### config.mk
export PLATFORM = ihp-sg13g2
export DESIGN_NAME = ticket_arbiter
export DESIGN_NICKNAME = d
export VERILOG_FILES = /design/src/rtl/ticket_arbiter_pkg.sv /design/src/rtl/ticket_arbiter_rr_pick.sv /design/src/rtl/ticket_arbiter.sv
export SDC_FILE = /design/constraint.sdc
export NUM_CORES = 1
export LEC_CHECK = 0
export ABC_AREA = 1
export BUFFER_PORTS_ARGS = -buffer_cell sg13g2_buf_1
export CAP_MARGIN = 25
export CORE_MARGIN = 20
export CORE_UTILIZATION = 40
export DETAILED_ROUTE_END_ITERATION = 10
export PLACE_DENSITY_LB_ADDON = 0.1
export SLEW_MARGIN = 40
export SYNTH_ARGS = -nofsm -noshare
export SYNTH_HDL_FRONTEND = slang
export SYNTH_HIERARCHICAL = 1
export SYNTH_SLANG_ARGS = --single-unit
export TNS_END_PERCENT = 10
### constraint.sdc
create_clock -name clk -period 1.2 [get_ports clk]
set_input_delay 0.12 -clock clk [delete_from_list [all_inputs] [get_ports clk]]
set_output_delay 0.12 -clock clk [all_outputs]
set_load 0.01 [all_outputs]
### src/rtl/ticket_arbiter_pkg.sv
// Shared types and helpers for the ticket arbiter: FSM state encoding,
// default ticket width and the round-robin index search.
`timescale 1ns/1ps
package ticket_arb_pkg;

   localparam int WIDTH_DEF = 8;
   localparam int MAX_REQ   = 16;

   typedef enum logic [1:0] {
      IDLE  = 2'd0,
      GRANT = 2'd1,
      CLEAR = 2'd2
   } state_e;

   // First set bit of req_v at or after ptr, wrapping modulo n. Scanning offsets
   // downward lets the smallest offset win; returns ptr when nothing is set.
   function automatic int rr_next_idx(input logic [MAX_REQ-1:0] req_v,
                                      input int ptr,
                                      input int n);
      int idx;
      int cand;
      idx = ptr;
      for (int off = MAX_REQ - 1; off >= 0; off--) begin
         if (off < n) begin
            cand = ptr + off;
            if (cand >= n) cand = cand - n;
            if (req_v[cand]) idx = cand;
         end
      end
      return idx;
   endfunction

endpackage

### src/rtl/ticket_arbiter_rr_pick.sv
// Combinational round-robin priority picker: lowest set request at or after
// the pointer wins, wrapping around the vector.
`timescale 1ns/1ps
module rr_pick
   import ticket_arb_pkg::*;
#(
   parameter  int N  = 4,
   localparam int IW = $clog2(N)
) (
   input  logic [N-1:0]  req_i,
   input  logic [IW-1:0] ptr_i,
   output logic          found_o,
   output logic [IW-1:0] idx_o
);

   assign found_o = |req_i;
   assign idx_o   = IW'(rr_next_idx(MAX_REQ'(req_i), int'(ptr_i), N));

endmodule

### src/rtl/ticket_arbiter.sv
// Round-robin arbiter handing out tickets from one shared wrapping counter;
// each grant is a registered one-cycle pulse carrying the pre-increment count.
`timescale 1ns/1ps
module ticket_arbiter
   import ticket_arb_pkg::*;
#(
   parameter  int NUM_REQ = 4,
   parameter  int WIDTH   = WIDTH_DEF,
   localparam int ID_W    = $clog2(NUM_REQ)
) (
   input  logic               clk,
   input  logic               rst,
   input  logic               en,
   input  logic               clr,
   input  logic [NUM_REQ-1:0] req,
   output logic [NUM_REQ-1:0] gnt,
   output logic               gnt_valid,
   output logic [ID_W-1:0]    gnt_id,
   output logic [WIDTH-1:0]   gnt_ticket,
   output logic               wrap,
   output logic [WIDTH-1:0]   count
);

   state_e             state_q, state_d;
   logic [NUM_REQ-1:0] gnt_q, gnt_d;
   logic [ID_W-1:0]    gnt_id_q, gnt_id_d;
   logic [WIDTH-1:0]   ticket_q, ticket_d;
   logic               wrap_q, wrap_d;
   logic [WIDTH-1:0]   count_q, count_d;
   logic [ID_W-1:0]    ptr_q, ptr_d;

   logic [NUM_REQ-1:0] elig;
   logic               found;
   logic [ID_W-1:0]    pick_idx;

   // The requester granted this cycle may still hold req at the next edge.
   assign elig = req & ~gnt_q;

   rr_pick #(.N(NUM_REQ)) u_pick (
      .req_i   (elig),
      .ptr_i   (ptr_q),
      .found_o (found),
      .idx_o   (pick_idx)
   );

   always_ff @(posedge clk) begin
      if (rst) state_q <= IDLE;
      else     state_q <= state_d;
   end

   always_comb begin
      state_d = IDLE;
      if (clr)               state_d = CLEAR;
      else if (en && found)  state_d = GRANT;
   end

   always_comb begin
      // NOTE: every output gets a default first, so no path can infer a latch.
      gnt_d    = '0;
      gnt_id_d = gnt_id_q;
      ticket_d = ticket_q;
      wrap_d   = 1'b0;
      count_d  = count_q;
      ptr_d    = ptr_q;
      unique case (state_d)
         GRANT: begin
            gnt_d    = NUM_REQ'(1) << pick_idx;
            gnt_id_d = pick_idx;
            ticket_d = count_q;
            count_d  = count_q + WIDTH'(1);
            wrap_d   = &count_q;
            ptr_d    = (int'(pick_idx) == NUM_REQ - 1) ? '0 : pick_idx + ID_W'(1);
         end
         CLEAR:   count_d = '0;
         default: ;
      endcase
   end

   // NOTE: reset is synchronous and non-blocking assignments keep every
   // register sampling the same pre-edge values.
   always_ff @(posedge clk) begin
      if (rst) begin
         gnt_q    <= '0;
         gnt_id_q <= '0;
         ticket_q <= '0;
         wrap_q   <= 1'b0;
         count_q  <= '0;
         ptr_q    <= '0;
      end else begin
         gnt_q    <= gnt_d;
         gnt_id_q <= gnt_id_d;
         ticket_q <= ticket_d;
         wrap_q   <= wrap_d;
         count_q  <= count_d;
         ptr_q    <= ptr_d;
      end
   end

   assign gnt        = gnt_q;
   assign gnt_valid  = (state_q == GRANT);
   assign gnt_id     = gnt_id_q;
   assign gnt_ticket = ticket_q;
   assign wrap       = wrap_q;
   assign count      = count_q;

endmodule

Word-level counts from Yosys, hierarchy flattened:

Cells that the tools add are included.

* flip-flop bits (word level): 27
* input port bits: 8
* output and inout port bits: 24
* word-level logic and storage cells: 61

* $add $sub $neg: 9
* $lt $le $gt $ge: 8
* equality and inequality tests: 4
* shift-type cells: 1
* muxes and demuxes: 24
* bitwise logic cells: 3
* reductions and logical operators: 5

Operator list (count)
* less-than comparator 32 x 6 -> 1 bit, second input constant: 4
* two-way mux 32 bit: 4
* >= comparator 32 x 4 -> 1 bit, second input constant: 3
* subtractor 32 x 4 -> 32 bit, second input constant: 3
* binary-select mux 1 bit (select 4 bit): 4
* case mux 8 bit (2 select lines): 1
* two-way mux 2 bit: 6
* two-way mux 1 bit: 9
* adder 8 x 1 -> 8 bit, second input constant: 1
* AND reduction 8 bit: 1
* adder 2 x 2 -> 3 bit, second input constant: 2
* == test 2 x 1 -> 1 bit, second input constant: 3
* AND 4 bit: 1
* NOT 4 bit: 1
* OR reduction 4 bit: 1
* left shift 1 x 2 -> 4 bit, first input constant: 1
* subtractor 2 x 3 -> 4 bit, second input constant: 1
* adder 2 x 1 -> 3 bit, second input constant: 1
* >= comparator 2 x 3 -> 1 bit, second input constant: 1
* adder 2 x 1 -> 2 bit, second input constant: 1
* == test 2 bit, second input constant: 1
* nonzero test 2 bit: 1
* OR reduction 2 bit: 1
* logical AND 1 bit: 1
* NOT 1 bit: 1

Logic depth before layout (Yosys ltp):

Gate-level depths: netlist of run 1.

* depth in word-level cells: 12
* gate-level depth with buffers: 15
* depth with buffers taken out: 14

By module:

Netlist of run 1, hierarchy kept.

By module, submodules not included
* ticket_arbiter: times used 1, cells each 128, area each 2184.5 um^2, seq. area each 1322.7 um^2
* rr_pick: times used 1, cells each 41, area each 415.5 um^2, seq. area each 0.0 um^2

Worst setup path before layout of run 1:

OpenSTA, ideal clock, no wires.

* path type: reg2reg
* from: reg ptr_q[0]
* to: reg gnt_id_q[0], in the netlist gnt_id[0]
* setup time: 118 ps
* data arrival time: 1016 ps
* data required time: 1082 ps
* slack: 66 ps
* stages on the path, launching flop included: 13
* path buffers: 1
* period minus slack after synthesis: 1134 ps
* path through: dfrbpq_1 -> buf_16 -> xnor2_1 -> and2_1 -> nor2_2 -> nand2_2 -> nand2_2 -> nand2_1 -> nand2_1 -> inv_1 -> nor2_2 -> a21oi_1 -> nor2_1

* cells in the longest elaborated chain, start to end: 10
* elaborated cells on any way between the ends: 31
* those cells by class: add/sub (7); order compare (4); mux (20)

RTL lines
* start, declared: line ticket_arbiter.sv:30 `logic [ID_W-1:0] ptr_q, ptr_d;`
* start signal, assigned: line ticket_arbiter.sv:95 `ptr_q <= ptr_d;`
* adder 2 x 2 -> 3 bit: line ticket_arbiter_pkg.sv:25 `cand = ptr + off;`
* subtractor 32 x 4 -> 32 bit / >= comparator 32 x 4 -> 1 bit (equally long branches): line ticket_arbiter_pkg.sv:26 `if (cand >= n) cand = cand - n;`
* two-way mux 32 bit: line ticket_arbiter_pkg.sv:26
* binary-select mux 1 bit (select 4 bit): line ticket_arbiter_pkg.sv:27 `if (req_v[cand]) idx = cand;`
* two-way mux 1 bit (implied by the code) (2 in series): line ticket_arbiter_pkg.sv:27
* two-way mux 2 bit (3 in series): line ticket_arbiter_pkg.sv:27
* two-way mux 2 bit (*): line ticket_arbiter_pkg.sv:27
* named net pick_idx[0]: line ticket_arbiter.sv:34 `logic [ID_W-1:0] pick_idx;`
* end signal, assigned: line ticket_arbiter.sv:91 `gnt_id_q <= gnt_id_d;`
* end, declared: line ticket_arbiter.sv:26 `logic [ID_W-1:0] gnt_id_q, gnt_id_d;`

Mark *: on every way through the listed nets, which the timed path passes. The rest lies on a longest branch. The select of a mux whose other input is x is not followed.
A chain may end at the register's enable or synchronous reset.

Final worst setup path of run 1:

* from: reg ptr_q[0]
* to: reg ptr_q[0]

* cells in the longest elaborated chain, start to end: 12
* elaborated cells on any way between the ends: 34
* those cells by class: add/sub (8); order compare (4); eq/ne (1); mux (21)

RTL lines
* adder 2 x 2 -> 3 bit: line ticket_arbiter_pkg.sv:25
* subtractor 32 x 4 -> 32 bit / >= comparator 32 x 4 -> 1 bit (equally long branches): line ticket_arbiter_pkg.sv:26
* two-way mux 32 bit: line ticket_arbiter_pkg.sv:26
* binary-select mux 1 bit (select 4 bit): line ticket_arbiter_pkg.sv:27
* two-way mux 1 bit (implied by the code) (2 in series): line ticket_arbiter_pkg.sv:27
* two-way mux 2 bit (3 in series): line ticket_arbiter_pkg.sv:27
* two-way mux 2 bit (*): line ticket_arbiter_pkg.sv:27
* named net pick_idx[0]: line ticket_arbiter.sv:34
* adder 2 x 1 -> 2 bit / == test 2 x 1 -> 1 bit (equally long branches): line ticket_arbiter.sv:72 `ptr_d = (int'(pick_idx) == NUM_REQ - 1) ? '0 : pick_idx + ID_W'(1);`
* two-way mux 2 bit (*): line ticket_arbiter.sv:72

Marks and branches as above.

==> summary.txt, run 1 <==
STA
  • Crit path time final: 1210 ps
  • Final period util: 101%
  • Worst Tran Pin Value: 247 ps
  • Setup ws final: -8.83 ps
  • Clock Skew: 2.79 ps
  • Finish-stage setup viols: 1
  • Max-fanout violation count: 0
  • Final hold vios: 0
  • Max-slew violations: 0
  • F_max: 0.827 GHz
  • Unrepaired setup endpoints after global routing: yes
  • Slew HR: 90.2%

Die
  • Number of tapcells: 0
  • Horiz. Die Dim: 121 µm
  • IO Count: 32
  • Die area: 14600 µm²
  • Core Area: 6060 µm²
  • Initial Utilization: 42.9%
  • Chip height: 121 µm
  • Row count: 20

Setup path
  • Worst Path Arrival: 1280 ps
  • Startpoint Class: register
  • CP endpoint kind: register
  • Critical Path Fanout Max: 7
  • Critical path type: register to register
  • FF-to-FF setup slack: -9 ps
  • Worst path required time: 1270 ps

Detailed routing
  • Post-DR vias/cell: 5.05
  • WL/cell: 19.3 µm
  • Initial DRT Pass Iterations: 4
  • Via count: 1247
  • Initial drt markers: 52
  • Metal2 wire length: 2.75 mm
  • Metal4 wire length: 46 µm
  • Final ANT Viol Nets: 0
  • Routed length on Metal3: 1.97 mm
  • DRC viols: 0
  • Routed WL: 4.77 mm

Synthesis
  • Top FF cell, synth: dfrbpq_1
  • Synthesized flop and latch total: 27
  • Syn Std Cell Area: 2600 µm²
  • Netlist cell types: 23
  • Top-count cell post-synth: nand2_1
  • Synth area leader: dfrbpq_1
  • Largest cells by area after synthesis: dfrbpq_1 (51%), nand2_1 (7.8%), o21ai_1 (5.6%)
  • Sequential area share after synthesis: 50.9%
  • Area fraction of the dominant cell type after synthesis: 50.9%
  • Synthesized area per cell: 15.4 µm²
  • Post-synthesis cell count: 169
  • YS warnings: 4
  • Synth top cells by count: nand2_1 (28), dfrbpq_1 (27), inv_1 (19), nor2_1 (19), o21ai_1 (16)

Run status
  • Outcome: finished, violations left
  • Failing checks: negative setup slack

Layout
  • Nets@finish: 256
  • Sequential cell area: 1320 µm²
  • Fill cells: 382
  • Area of the multi-input gates: 1100 µm²
  • Syn-to-layout area delta: 23.3%
  • ANT cells: 0
  • Final Cell Area: 3210 µm²
  • Share of cells above drive strength 1: 16.2%

Placement
  • HPWL Detailed: 3.92 mm
  • RePlAce Congestion: 0.486
  • IO buf count: 31
  • DP Worst Slack: -67.9 ps
  • Placed Area: 3040 µm²

Pwr
  • Power per cell area: 587 nW/µm²
  • Maximum vdd drop: 8.40 mV
  • Leakage power figure: 184 nW
  • Total power: 0.00188 W

Clock tree
  • CTS buffer count: 5
  • CTS Buffer Depth: 2
  • H-tree depth: 2
  • Root Driver: buf_4
  • Num Clock Sinks: 27
  • Hold bufs inserted after CTS: 0
  • Worst skew pair latency: 190 ps
  • CTS tree: done
  • Clk pin slew, worst setup/hold paths: 50 ps

Job
  • Max_cap viols: 0

Global route
  • GRT Util Overall: 4.75%
  • Vias in the first global route: 1269
  • Initial antenna violation count: 0
  • Largest net degree at the start of global routing: 9
  • First-pass GRT wire length: 7.57 mm
  • Global route overflow: 0

Hold path
  • Worst Hold Class: input pin to register
-- layout by cell type, fill, tap and decap left out --
master | Yosys | final
a21o_1 | 1 | 1
a21oi_1 | 15 | 13
a21oi_2 | 0 | 2
and2_2 | 0 | 1
buf_1 | 0 | 46
buf_2 | 1 | 3
buf_4 | 0 | 5
buf_8 | 2 | 1
dfrbpq_1 | 27 | 26
dfrbpq_2 | 0 | 1
inv_1 | 19 | 19
inv_2 | 0 | 1
inv_8 | 1 | 1
nand2_1 | 28 | 22
nand2_2 | 6 | 12
nand3_1 | 2 | 2
nor2_1 | 19 | 19
nor2_2 | 6 | 6
nor2b_1 | 6 | 3
nor2b_2 | 0 | 3
nor3_1 | 9 | 8
nor3_2 | 3 | 4
nor4_1 | 1 | 1
o21ai_1 | 16 | 16
or4_1 | 1 | 1
tiehi | 1 | 27
xnor2_1 | 2 | 2
xor2_1 | 1 | 1
-- cell families after synthesis --
kind of cell	after synthesis	synth area share, %
flip-flops	27	50.9
XOR/XNOR	3	1.67
other	1	0.279
AND/OR/NAND/NOR	82	27.3
buffers and inverters	24	8.58
AO/OA/AOI/OAI	32	11.3
-- worst max-delay path: stages (launching register included) --
cell and delay (ps):
dfrbpq_2 200, buf_8 90, xnor2_1 160, and2_2 170, nor2_2 40, nand2_2 40, nand2_2 50, nand2_2 40
nand2_2 80, inv_2 50, nor2_2 40, buf_1 70, nor3_2 60
-- report_power, final --
group	switching, W	internal [W]
sequential	0.0000148	0.00126
clock	0.000181	0.000157
combinational	0.000164	0.000107
total	0.000360	0.00152
-- layout make-up --
class	instances	area share, %
Clock buffer	5	2.26
Clock inverter	1	0.170
Inverter	20	3.85
Multi-Input combinational cell	117	34.3
Sequential cell	27	41.3
Tie cell	27	6.11
Timing Repair Buffer	50	12.0
-- layer usage --
layer	up-vias	track usage (%)	part of all wire [%]
Metal1	702	-	-
Metal2	533	12.4	58
Metal3	12	7.23	41
Metal4	0	0	0.96
Metal5	-	0	0
-- registers in the layout, indices dropped and copies added, names as in the netlist --
register    flops
count           8
gnt             4
gnt_id          2
gnt_ticket      8
ptr_q           2
state_q         2
wrap            1
-- metrics by stage --
stage	setup TNS (ps)	hold slack (ps)	instances	util, %
after floorplan	0	176	195	-
after global placement	-58.8	296	236	50.1
after detailed placement	-182	308	236	50.1
after CTS	-0.908	130	243	51.8
after global routing	-598	129	247	52.9
final	-8.83	128	247	52.9
-- repair_timing --
action	in CTS	in global routing
resized for setup	6	9
pin swaps	1	11
setup buffers	1	5
endpoints found under the hold margin	0	0
setup endpoints to repair	6	9
-- worst paths after layout --
check	depth (start not counted)	start	endpoint
min	3	clr	state_q[1]
max reg2reg	12	ptr_q[0]	ptr_q[0]
max	12	ptr_q[0]	ptr_q[0]
min reg2reg	2	gnt_id[0]	gnt_id[0]
(Power assumes the default switching activity.)
==> inputs of run 2 (changes only) <==
==> constraint.sdc (replaced) <==
create_clock -name clk -period 1 [get_ports clk]
set_input_delay 0.1 -clock clk [delete_from_list [all_inputs] [get_ports clk]]
set_output_delay 0.1 -clock clk [all_outputs]
set_load 0.01 [all_outputs]
==> summary.txt, run 2 (synthesis gave the netlist of run 1 again) <==
Run status
  • Outcome: finished, violations left (unchanged)
  • Failing checks: negative setup slack (unchanged)

Pwr
  • Leakage power figure: 177 nW (was 184 nW)
  • Reg power frac: 66.3% (was 67.7%)
  • Maximum vdd drop: 8.54 mV (was 8.40 mV)
  • Power per cell area: 681 nW/µm² (was 587 nW/µm²)
  • Net Sw Frac: 19.3% (was 19.1%)
  • Comb power frac: 14.9% (was 14.4%)
  • Int Pwr: 0.00186 W (was 0.00152 W)
  • Psw: 0.000446 W (was 0.000360 W)
  • Clk pwr share: 18.8% (was 18.0%)

Setup path
  • Critical path type: register to register (unchanged)
  • Worst r2r src: gnt[3] (was ptr_q[0])
  • Critical Path Start: gnt[3] (was ptr_q[0])
  • Startpoint Class: register (unchanged)
  • Worst path required time: 1060 ps (was 1270 ps)
  • Worst Path Arrival: 1260 ps (was 1280 ps)
  • FF-to-FF setup slack: -190 ps (was -9 ps)
  • Setup crit end: gnt_id[1] (was ptr_q[0])
  • Critical Path Fanout Max: 3 (was 7)
  • Worst reg-to-reg path cell count: 10 (was 12)
  • Crit Reg-Reg Endpoint: gnt_id[1] (was ptr_q[0])
  • CP endpoint kind: register (unchanged)

Detailed routing
  • Post-DR vias/cell: 4.93 (was 5.05)
  • Initial DRT Pass Iterations: 4 (unchanged)
  • DRC viols: 0 (unchanged)
  • WL/cell: 18.1 µm (was 19.3 µm)
  • Routed WL: 4.72 mm (was 4.77 mm)
  • Initial drt markers: 47 (was 52)
  • Final ANT Viol Nets: 0 (unchanged)
  • Via count: 1283 (was 1247)

Clock tree
  • CTS Buffer Depth: 2 (unchanged)
  • Clk pin slew, worst setup/hold paths: 50 ps (about the same)
  • Worst skew pair latency: 190 ps (about the same)
  • H-tree depth: 2 (unchanged)
  • Num Clock Sinks: 27 (unchanged)
  • CTS tree: done (unchanged)
  • Hold bufs inserted after CTS: 0 (unchanged)
  • CTS buffer count: 5 (unchanged)
  • Root Driver: buf_4 (unchanged)

Layout
  • ANT cells: 0 (unchanged)
  • Most frequent cells in the layout: buf_1 (53), tiehi (27), dfrbpq_1 (25), nand2_1 (20), inv_1 (18) (was buf_1 (46), tiehi (27), dfrbpq_1 (26), nand2_1 (22))
  • Syn-to-layout area delta: 30.4% (was 23.3%)
  • Nets@finish: 267 (was 256)
  • Most common cell after layout, fill and taps aside: buf_1 (unchanged)
  • Final Cell Area: 3390 µm² (was 3210 µm²)
  • Share of cells above drive strength 1: 22.7% (was 16.2%)

Placement
  • Placed Area: 3140 µm² (was 3040 µm²)
  • RePlAce Congestion: 0.489 (was 0.486)
  • IO buf count: 31 (unchanged)
  • HPWL Detailed: 3.83 mm (was 3.92 mm)

Hold path
  • Worst Hold Class: input pin to register (unchanged)
  • Hold path cells: 3 (unchanged)

STA
  • Crit path time final: 1190 ps (was 1210 ps)
  • Final period util: 119% (was 101%)
  • Setup ws final: -195 ps (was -8.83 ps)
  • Max-fanout violation count: 0 (unchanged)
  • Max-slew violations: 0 (unchanged)
  • Finish-stage setup viols: 20 (was 1)
  • Clock Skew: 6.61 ps (was 2.79 ps)
  • Worst Tran Pin Value: 192 ps (was 247 ps)
  • Setup tns final: -1880 ps (was -8.83 ps)
  • F_max: 0.837 GHz (was 0.827 GHz)
  • Final hold vios: 0 (unchanged)
  • Slew HR: 92.3% (was 90.2%)
  • Unrepaired setup endpoints after global routing: yes (unchanged)

Die
  • IO Count: 32 (unchanged)
  • Number of tapcells: 0 (unchanged)
  • Row count: 20 (unchanged)
  • Core Area: 6060 µm² (unchanged)
  • Horiz. Die Dim: 121 µm (unchanged)
  • Initial Utilization: 42.9% (unchanged)
  • Die area: 14600 µm² (unchanged)
  • Chip height: 121 µm (unchanged)

Global route
  • GRT Util Overall: 4.69% (was 4.75%)
  • Largest net degree at the start of global routing: 9 (unchanged)
  • First-pass GRT wire length: 7.61 mm (was 7.57 mm)
  • Global route overflow: 0 (unchanged)
  • Vias in the first global route: 1285 (was 1269)
  • Initial antenna violation count: 0 (unchanged)

Job
  • Max_cap viols: 0 (unchanged)
==> run 2: cell count changes in the layout (fill, tap and decap cells not counted), sizes merged <==
cell	change
buf	+13
==> run 2: cell type report <==
class	instances	area (µm²)
fillers	366	2670
clock inverters	1	5.44
flip-flops and latches	27	1330
inverters	20	125
multi-input cells	117	1160
clock buffers	7	87.1
tie cells	27	196
repair buffers	61	495
==> run 2: how the worst min path moves through the flow <==
| stage | startpoint | to |
|---|---|---|
| after CTS | clr | state_q[1] |
| after detailed placement | gnt_id[1] | gnt_id[1] |
| final | clr | state_q[1] |
| after floorplan | rst | gnt_id[0] |
| after global placement | gnt_id[1] | gnt_id[1] |
| after global routing | clr | state_q[1] |
==> run 2: repair_timing <==
action                     4_1_cts  5_1_grt
gates resized for setup         15       16
pin swaps                        6        5
setup endpoints to repair       25       25
setup buffers                    4        1
==> run 2: metrics by stage <==
stage | setup WS, ps | total power, W | cells | hold WS [ps] | util, %
detailed placement | -220 | 0.00185 | 247 | 301 | 51.7
global route | -289 | 0.00240 | 260 | 109 | 56.0
CTS | -162 | 0.00231 | 259 | 103 | 54.7
global placement | -142 | 0.00184 | 247 | 294 | 51.7
floorplan | -43.8 | 0.00176 | 195 | 156 | -
finish | -195 | 0.00231 | 260 | 114 | 56.0
==> run 2: power groups by stage <==
stage               sequential, W  clock [W]  combinational, W
finish                    0.00153   0.000435          0.000344
global route              0.00153   0.000484          0.000385
CTS                       0.00153   0.000456          0.000328
detailed placement        0.00155          0          0.000300
global placement          0.00155          0          0.000293
floorplan                 0.00155          0          0.000210
==> run 2: metal layers <==
layer   up-vias  GRT usage (%)  wire length [µm]
Metal4        0              0                28
Metal3        6           6.53              1850
Metal1      718              -                 -
Metal2      559           13.0              2830
Metal5        -              0                 0
==> run 2: critical path, stage by stage, from the launching register on <==
cell and delay [ps]:
dfrbpq_1 190, nor2b_2 90, nor2_2 60, buf_2 80
nor3_2 130, buf_1 100, o21ai_1 80, o21ai_1 100
buf_2 130, nand2_2 80, o21ai_1 50
==> inputs of run 3 (changes only) <==
--- a/config.mk
+++ b/config.mk
@@ -8,9 +8,9 @@
 export ABC_AREA = 1
 export BUFFER_PORTS_ARGS = -buffer_cell sg13g2_buf_1
 export CAP_MARGIN = 25
-export CORE_MARGIN = 20
 export CORE_UTILIZATION = 40
 export DETAILED_ROUTE_END_ITERATION = 10
+export GPL_ROUTABILITY_DRIVEN = 0
 export PLACE_DENSITY_LB_ADDON = 0.1
 export SLEW_MARGIN = 40
 export SYNTH_ARGS = -nofsm -noshare
==> summary.txt, run 3 (synthesis gave the netlist of run 1 again) <==
STA
  • Final period util: 117% (was 119%)
  • F_max: 0.854 GHz (was 0.837 GHz)
  • Max-slew violations: 0 (unchanged)
  • Unrepaired setup endpoints after global routing: yes (unchanged)
  • Worst Tran Pin Value: 176 ps (was 192 ps)
  • Slew HR: 93.0% (was 92.3%)
  • Clock Skew: 5.26 ps (was 6.61 ps)
  • Max-fanout violation count: 0 (unchanged)
  • Crit path time final: 1170 ps (was 1190 ps)
  • Worst hold slack: 123 ps (was 114 ps)
  • Final hold vios: 0 (unchanged)
  • Setup ws final: -171 ps (was -195 ps)
  • Finish-stage setup viols: 19 (was 20)

Die
  • IO Count: 32 (unchanged)
  • Horiz. Die Dim: 116 µm (was 121 µm)
  • Core Area: 6060 µm² (unchanged)
  • Row count: 20 (unchanged)
  • Initial Utilization: 42.9% (unchanged)
  • Die area: 13400 µm² (was 14600 µm²)
  • Number of tapcells: 0 (unchanged)
  • Chip height: 116 µm (was 121 µm)

Pwr
  • Maximum vdd drop: 4.31 mV (was 8.54 mV)
  • Leakage power figure: 182 nW (was 177 nW)
  • Power per cell area: 690 nW/µm² (was 681 nW/µm²)
  • Net Sw Frac: 19.8% (was 19.3%)
  • Comb power frac: 14.8% (was 14.9%)
  • Int Pwr: 0.00186 W (about the same)
  • Clk pwr share: 19.2% (was 18.8%)
  • Psw: 0.000460 W (was 0.000446 W)
  • Reg power frac: 66.1% (was 66.3%)

Job
  • Max_cap viols: 0 (unchanged)

Setup path
  • WP buf/inv: 1 (was 3)
  • CP peak stage delay: 260 ps (was 190 ps)
  • CP endpoint kind: register (unchanged)
  • Crit Reg-Reg Endpoint: gnt_id[0] (was gnt_id[1])
  • Startpoint Class: register (unchanged)
  • Worst reg-to-reg path cell count: 10 (unchanged)
  • Worst r2r src: ptr_q[0] (was gnt[3])
  • Critical Path Fanout Max: 7 (was 3)
  • Critical Path Start: ptr_q[0] (was gnt[3])
  • Delay-heaviest family, CP: simple AND/OR/NAND/NOR gates (unchanged)
  • Critical path type: register to register (unchanged)
  • Slowest-stage cell, CP: dfrbpq_2 (was dfrbpq_1)
  • FF-to-FF setup slack: -170 ps (was -190 ps)
  • Worst Path Arrival: 1250 ps (was 1260 ps)
  • CP cell instances: xnor2_1 > and2_2 > nor2_2 > nand2_2 > nand3_1 > nand2_2 > inv_2 > nor2_2 > a21oi_1 > nor2_1 (was nor2b_2 > nor2_2 > buf_2 > nor3_2 > buf_1 > o21ai_1 > o21ai_1 > buf_2 > nand2_2 > o21ai_1)
  • CP Depth: 10 (unchanged)
  • Worst path required time: 1080 ps (was 1060 ps)

Clock tree
  • Clk pin slew, worst setup/hold paths: 50 ps (about the same)
  • Hold bufs inserted after CTS: 0 (unchanged)
  • Root Driver: buf_4 (unchanged)
  • CTS Buffer Depth: 2 (unchanged)
  • CTS buffer count: 5 (unchanged)
  • CTS tree: done (unchanged)
  • Worst skew pair latency: 200 ps (was 190 ps)
  • Num Clock Sinks: 27 (unchanged)
  • H-tree depth: 2 (unchanged)

Global route
  • Global route overflow: 0 (unchanged)
  • GR Util Metal3: 6.97% (was 6.53%)
  • Largest net degree at the start of global routing: 9 (unchanged)
  • Vias in the first global route: 1299 (was 1285)
  • GRT Util Overall: 5.29% (was 4.69%)
  • Initial antenna violation count: 0 (unchanged)
  • Metal4 GRT Util: 0% (unchanged)
  • Routing usage on Metal2: 15.3% (was 13.0%)
  • First-pass GRT wire length: 7.91 mm (was 7.61 mm)
  • Gr busiest metal: Metal2 (unchanged)

Run status
  • Failing checks: negative setup slack (unchanged)
  • Outcome: finished, violations left (unchanged)

Layout
  • ANT cells: 0 (unchanged)
  • Most frequent cells in the layout: buf_1 (54), tiehi (27), dfrbpq_1 (24) (was buf_1 (53), tiehi (27), dfrbpq_1 (25), nand2_1 (20), inv_1 (18))
  • Final non-filler cell total: 258 (was 260)
  • Fill cells: 353 (was 366)
  • Share of cells above drive strength 1: 22.9% (was 22.7%)
  • Util after Layout: 55.4% (was 56.0%)
  • Nets@finish: 265 (was 267)
  • Most common cell after layout, fill and taps aside: buf_1 (unchanged)
  • Syn-to-layout area delta: 29.2% (was 30.4%)

Detailed routing
  • Via count: 1294 (was 1283)
  • Final ANT Viol Nets: 0 (unchanged)
  • Initial drt markers: 98 (was 47)
  • Post-DR vias/cell: 5.02 (was 4.93)
  • DRC viols: 0 (unchanged)
  • Initial DRT Pass Iterations: 4 (unchanged)
  • Routed WL: 4.87 mm (was 4.72 mm)
  • WL/cell: 18.9 µm (was 18.1 µm)

Hold path
  • Hold Crit Endpoint: state_q[1] (unchanged)
  • Hold path cells: 3 (unchanged)
  • Worst Hold Class: input pin to register (unchanged)
  • Min-delay src: clr (unchanged)

Placement
  • HPWL Detailed: 3.94 mm (was 3.83 mm)
  • IO buf count: 31 (unchanged)
  • Placed cells: 246 (was 247)
[run 3: changes by cell type in the layout (fill, tap and decap cells not counted), moves of 2 or more]
cell / delta
nand2_2: +3
buf_4: +2
nand2_1: -3
nor2_2: -3
buf_8: -2
nor2_1: +3
buf_2: -3
[run 3: layout make-up]
type,count,area [µm²],area share (%)
flip-flops and latches,27,1330,39.5
clock inverters,1,5.44,0.162
clock buffers,7,87.1,2.59
inverters,20,127,3.78
multi-input cells,117,1160,34.5
repair buffers,59,457,13.6
tie cells,27,196,5.83
[run 3: worst max path at each step]
stage | slack (ps) | endpoint
2_1_floorplan | -40 | gnt_id[0]
6_report | -170 | gnt_id[0]
3_3_place_gp | -150 | gnt_id[0]
3_5_place_dp | -220 | gnt[3]
4_1_cts | -150 | gnt_id[0]
5_1_grt | -250 | gnt_id[0]
[run 3: stage by stage]
step,total power (W),setup TNS [ps],instance area [µm²],setup WS (ps)
final,0.00232,-1850,3360,-171
after global routing,0.00242,-3650,3360,-253
after CTS,0.00231,-1690,3310,-153
after global placement,0.00184,-1970,3120,-152
after floorplan,0.00176,-121,2800,-43.8
after detailed placement,0.00185,-3260,3120,-217
[run 3: what timing repair did]
item                                    in CTS  in global routing
endpoints found under the setup margin      25                 25
pin swaps                                   12                  9
setup buffers                                3                  1
resized for setup                           18                 11
[run 3: power by group through the flow]
stage | Clock [W] | Sequential [W] | Combinational (W)
2_1_floorplan | 0 | 0.00155 | 0.000210
3_3_place_gp | 0 | 0.00155 | 0.000289
3_5_place_dp | 0 | 0.00155 | 0.000296
4_1_cts | 0.000461 | 0.00153 | 0.000322
5_1_grt | 0.000503 | 0.00153 | 0.000383
6_report | 0.000444 | 0.00153 | 0.000343
[run 3: worst reg2reg max path: cells and delay by family (launching register included)]
family,cells,stage delay [ps]
simple gates,7,520
compound gates,1,40
flops,1,260
buf+inv,1,50
xor+xnor,1,190
[run 3: per-layer routing]
layer | part of all wire [%] | wire length, µm | vias to the layer above
Metal4 | 1.1 | 54 | 0
Metal5 | 0 | 0 | -
Metal3 | 38 | 1830 | 18
Metal1 | - | - | 721
Metal2 | 61 | 2980 | 555
